File: config.mk
export PLATFORM = ihp-sg13g2
export DESIGN_NAME = checker_fifo
export DESIGN_NICKNAME = d
export VERILOG_FILES = /design/src/rtl/vector_checker_pkg.sv /design/src/rtl/vector_response_checker_fifo.sv
export SDC_FILE = /design/constraint.sdc
export NUM_CORES = 1
export LEC_CHECK = 0
export ABC_AREA = 0
export CORE_AREA = 20 20 115 118
export CTS_CLUSTER_DIAMETER = 40
export DETAILED_ROUTE_END_ITERATION = 16
export DIE_AREA = 0 0 135 138
export DONT_BUFFER_PORTS = 1
export HOLD_SLACK_MARGIN = 0.03
export SLEW_MARGIN = 5
export SYNTH_ARGS = -nofsm -noshare
export SYNTH_HDL_FRONTEND = slang
export SYNTH_SLANG_ARGS = --single-unit
File: constraint.sdc
create_clock -name clock -period 1.14 [get_ports clock]
set_input_delay 0.114 -clock clock [delete_from_list [all_inputs] [get_ports clock]]
set_output_delay 0.114 -clock clock [all_outputs]
set_load 0.03 [all_outputs]
File: src/rtl/vector_checker_pkg.sv
// Shared types and helpers for the vector response checker.
package vector_checker_pkg;

    typedef enum logic [1:0] {
        IDLE = 2'd0,
        RUN  = 2'd1,
        PASS = 2'd2,
        FAIL = 2'd3
    } checker_state_t;

    // Pointer width for a FIFO of the given depth (at least one bit).
    function automatic int unsigned ptr_width(input int unsigned depth);
        return (depth < 2) ? 1 : $clog2(depth);
    endfunction

endpackage

File: src/rtl/vector_response_checker_fifo.sv
// Expected-value FIFO for the response checker: DEPTH entries of DW bits,
// separate occupancy counter, synchronous flush that overrides push/pop.
module checker_fifo
    import vector_checker_pkg::*;
#(
    parameter int unsigned DW    = 8,
    parameter int unsigned DEPTH = 4
) (
    input  logic                         clock,
    input  logic                         reset_n,
    input  logic                         flush,
    input  logic                         push,
    input  logic                         pop,
    input  logic [DW-1:0]                wdata,
    output logic [DW-1:0]                rdata,
    output logic                         full,
    output logic                         empty,
    output logic [ptr_width(DEPTH):0]    count
);

    localparam int unsigned PW = ptr_width(DEPTH);
    localparam logic [PW:0] FULL_CNT = (PW+1)'(DEPTH);

    logic [DW-1:0] mem_q [DEPTH];
    logic [PW-1:0] wr_ptr_q, wr_ptr_d;
    logic [PW-1:0] rd_ptr_q, rd_ptr_d;
    logic [PW:0]   count_q, count_d;
    logic          do_push, do_pop;

    assign full    = (count_q == FULL_CNT);
    assign empty   = (count_q == '0);
    assign count   = count_q;
    assign rdata   = mem_q[rd_ptr_q];
    assign do_push = push && !full && !flush;
    assign do_pop  = pop && !empty && !flush;

    // Next pointers and occupancy; flush returns everything to empty.
    always_comb begin
        wr_ptr_d = wr_ptr_q;
        rd_ptr_d = rd_ptr_q;
        count_d  = count_q;
        if (flush) begin
            wr_ptr_d = '0;
            rd_ptr_d = '0;
            count_d  = '0;
        end else begin
            if (do_push) wr_ptr_d = wr_ptr_q + PW'(1);
            if (do_pop)  rd_ptr_d = rd_ptr_q + PW'(1);
            if (do_push && !do_pop)      count_d = count_q + (PW+1)'(1);
            else if (do_pop && !do_push) count_d = count_q - (PW+1)'(1);
        end
    end

    // Pointer and occupancy registers.
    always_ff @(posedge clock or negedge reset_n) begin
        if (!reset_n) begin
            wr_ptr_q <= '0;
            rd_ptr_q <= '0;
            count_q  <= '0;
        end else begin
            wr_ptr_q <= wr_ptr_d;
            rd_ptr_q <= rd_ptr_d;
            count_q  <= count_d;
        end
    end

    // Storage array; contents need no reset since occupancy gates reads.
    always_ff @(posedge clock) begin
        if (do_push) mem_q[wr_ptr_q] <= wdata;
    end

endmodule

==> impl_metrics.json <==
{
  "power.density_nw_per_um2": 868,
  "grt_use_total_pct": 4.48,
  "slew_violations": 0,
  "io_buffers": 0,
  "p_leak_nw": 335,
  "period_share_pct": 93.3,
  "critPathMaxFanout": 8,
  "routabilityCongestion": 0.494,
  "clock_skew_ps": 1.87,
  "ys_seq_area_share_pct": 54.8,
  "n_fill_cell": 509,
  "max_freq_ghz": 0.940,
  "start_util_pct": 39.0,
  "routedWlPerCell_um": 28.8,
  "final_common_cell": "dfrbpq_1",
  "reg2reg_from": "wr_ptr_q[0]",
  "syn_inst": 137,
  "cts_tree": "built",
  "clk_pin_slew_ps": 40,
  "slew_headroom_pct": 91.0,
  "insertion_delay_ps": 230,
  "worst_hold_path_type": "primary input to flip-flop",
  "grt_pass1_vias": 1286,
  "cts.sinks": 39,
  "period_minus_slack_ps": 1060,
  "startpoint": "count[0]",
  "synth_warnings": 1,
  "cap_viol_max_count": 0,
  "finalHoldViolCount": 0,
  "yosysUniqueCellTypes": 30,
  "grt_first_pass_wirelength_um": 8800,
  "final_net_count": 211,
  "fanout_violations": 0,
  "hp-start": "flush",
  "finalSetupViolations": 0,
  "fin_util_pct": 44.8,
  "tapCellCount": 0,
  "antenna_found_initial": 0,
  "p_seq_share_pct": 68.5,
  "clkPwrFrac_pct": 16.9,
  "syn_avg_cell_area_um2": 25.4,
  "max_slew.worst_pin.slew_ps": 226,
  "p_comb_share_pct": 14.6,
  "synth_area_um2": 3480,
  "cts_max_level": 3,
  "crit_type": "flip-flop to primary output",
  "final_cell_mix": "dfrbpq_1, mux2_1, tiehi",
  "fp.coreArea_um2": 8940,
  "drc": 0,
  "net-switching-power_mw": 0.629,
  "rsz0062_at_grt": "true",
  "wl_um": 5670,
  "hpwl_um": 4200,
  "critPathLaunchType": "flip-flop",
  "die_area_um2": 18600,
  "die_w_um": 135,
  "worstPathArrival_ps": 950,
  "grt_overflow": 0,
  "via_per_inst": 6.10,
  "rows": 25,
  "cts_root_buf": "buf_4",
  "worstSetupEndpointType": "primary output",
  "worstPathRequired_ps": 1030,
  "cts_buffers": 9,
  "ios": 26,
  "dr.pass1.iters": 4,
  "antenna_cells": 0,
  "cts_buffer_depth": 2,
  "grt_start_max_net_pins": 12,
  "setup_tns_ps": 0,
  "switching_share_pct": 18.1,
  "die_h_um": 138,
  "intPower_mw": 2.84,
  "syn2layout_area_growth_pct": 14.8,
  "ant_nets": 0,
  "num_vias": 1202,
  "drive_gt1_share_pct": 15.2,
  "status": "completed",
  "ir_worst_vdd_uv": 5120,
  "ys_ff_latch": 39,
  "drt-initial-drc-count": 74
}
worst max-delay path: stages, from the launching register on:
cell      delay [ps]
dfrbpq_1         190
buf_1             90
buf_2            150
nor3_2           140
buf_2            150
metal layers:
layer / wire (um) / global-route usage, % / vias up
Metal3: 2490 / 6.86 / 28
Metal2: 3090 / 11.6 / 555
Metal1: - / - / 619
Metal5: 0 / 0 / -
Metal4: 97 / 0 / 0
cell usage after synthesis (all sizes together):
master	n	area, um^2
nand3	1	9.07
nand4	2	21.8
nor3	2	25.4
inv	3	16.3
xnor2	2	29.0
nand2	5	43.5
dfrbpq	39	1910
nor2	9	72.6
or3	1	14.5
o21ai	2	18.1
a21oi	7	74.4
buf	10	198
nor2b	2	18.1
xor2	1	14.5
and4	1	16.3
nor4	1	10.9
nand2b	2	18.1
mux4	8	305
nand3b	4	50.8
a22oi	1	10.8
mux2	33	599
tiehi	1	7.26
final timing paths:
| path | cells past startpoint | slack (ps) | endpoint |
|---|---|---|---|
| min in group asynchronous | 1 | 520 | count[1] |
| min | 2 | 40 | wr_ptr_q[1] |
| max reg2reg | 6 | 120 | mem_q[1][1] |
| max in group asynchronous | 1 | 600 | rd_ptr_q[1] |
| max | 4 | 80 | empty |
| min reg2reg | 1 | 320 | mem_q[1][6] |
metrics by stage:
stage | hold WS, ps | worst slack (ps) | cells | total power, mW | area [um^2]
floorplan | 211 | 145 | 168 | 2.80 | 3720
global route | 37.0 | -6.67 | 197 | 3.60 | 4000
global placement | 171 | -141 | 173 | 2.85 | 3640
detailed placement | 176 | -220 | 173 | 2.88 | 3640
finish | 37.5 | 76.5 | 197 | 3.47 | 4000
CTS | 31.2 | 4.70 | 197 | 3.51 | 3980
timing repair:
item,4_1_cts,5_1_grt
pin swaps,2,0
setup buffers,4,0
endpoints found under the hold margin,45,0
endpoints found under the setup margin,18,9
gates resized for setup,3,3
hold buffers,10,0
cloned,0,0
layout make-up:
cell class | count | area (um^2) | share of cell area (%)
clock buffer | 9 | 131 | 3.27
tie | 32 | 232 | 5.80
multi-input combinational | 84 | 1360 | 34.0
clock inverter | 1 | 5.44 | 0.136
inverter | 3 | 16.3 | 0.408
timing repair buffer | 29 | 347 | 8.66
sequential | 39 | 1910 | 47.8
logic make-up after synthesis:
group           after synthesis  share of synthesized area (%)
other cells                   1                          0.208
compound gates               10                           2.97
simple gates                 30                           8.65
mux                          41                           25.9
flops                        39                           54.8
xor+xnor                      3                           1.25
buf+inv                      13                           6.15
state kept, by name (all words and copies together) (netlist names):
register and count:
rd_ptr_q 2, mem_q 32, wr_ptr_q 2, count 3
power by group through the flow:
| stage | clock network [mW] | logic, mW | registers [mW] |
|---|---|---|---|
| finish | 0.586 | 0.507 | 2.38 |
| detailed placement | 0 | 0.476 | 2.41 |
| CTS | 0.605 | 0.514 | 2.39 |
| floorplan | 0 | 0.429 | 2.37 |
| global placement | 0 | 0.460 | 2.39 |
| global route | 0.650 | 0.550 | 2.40 |
Note: power is estimated with default switching activity, not from simulation.
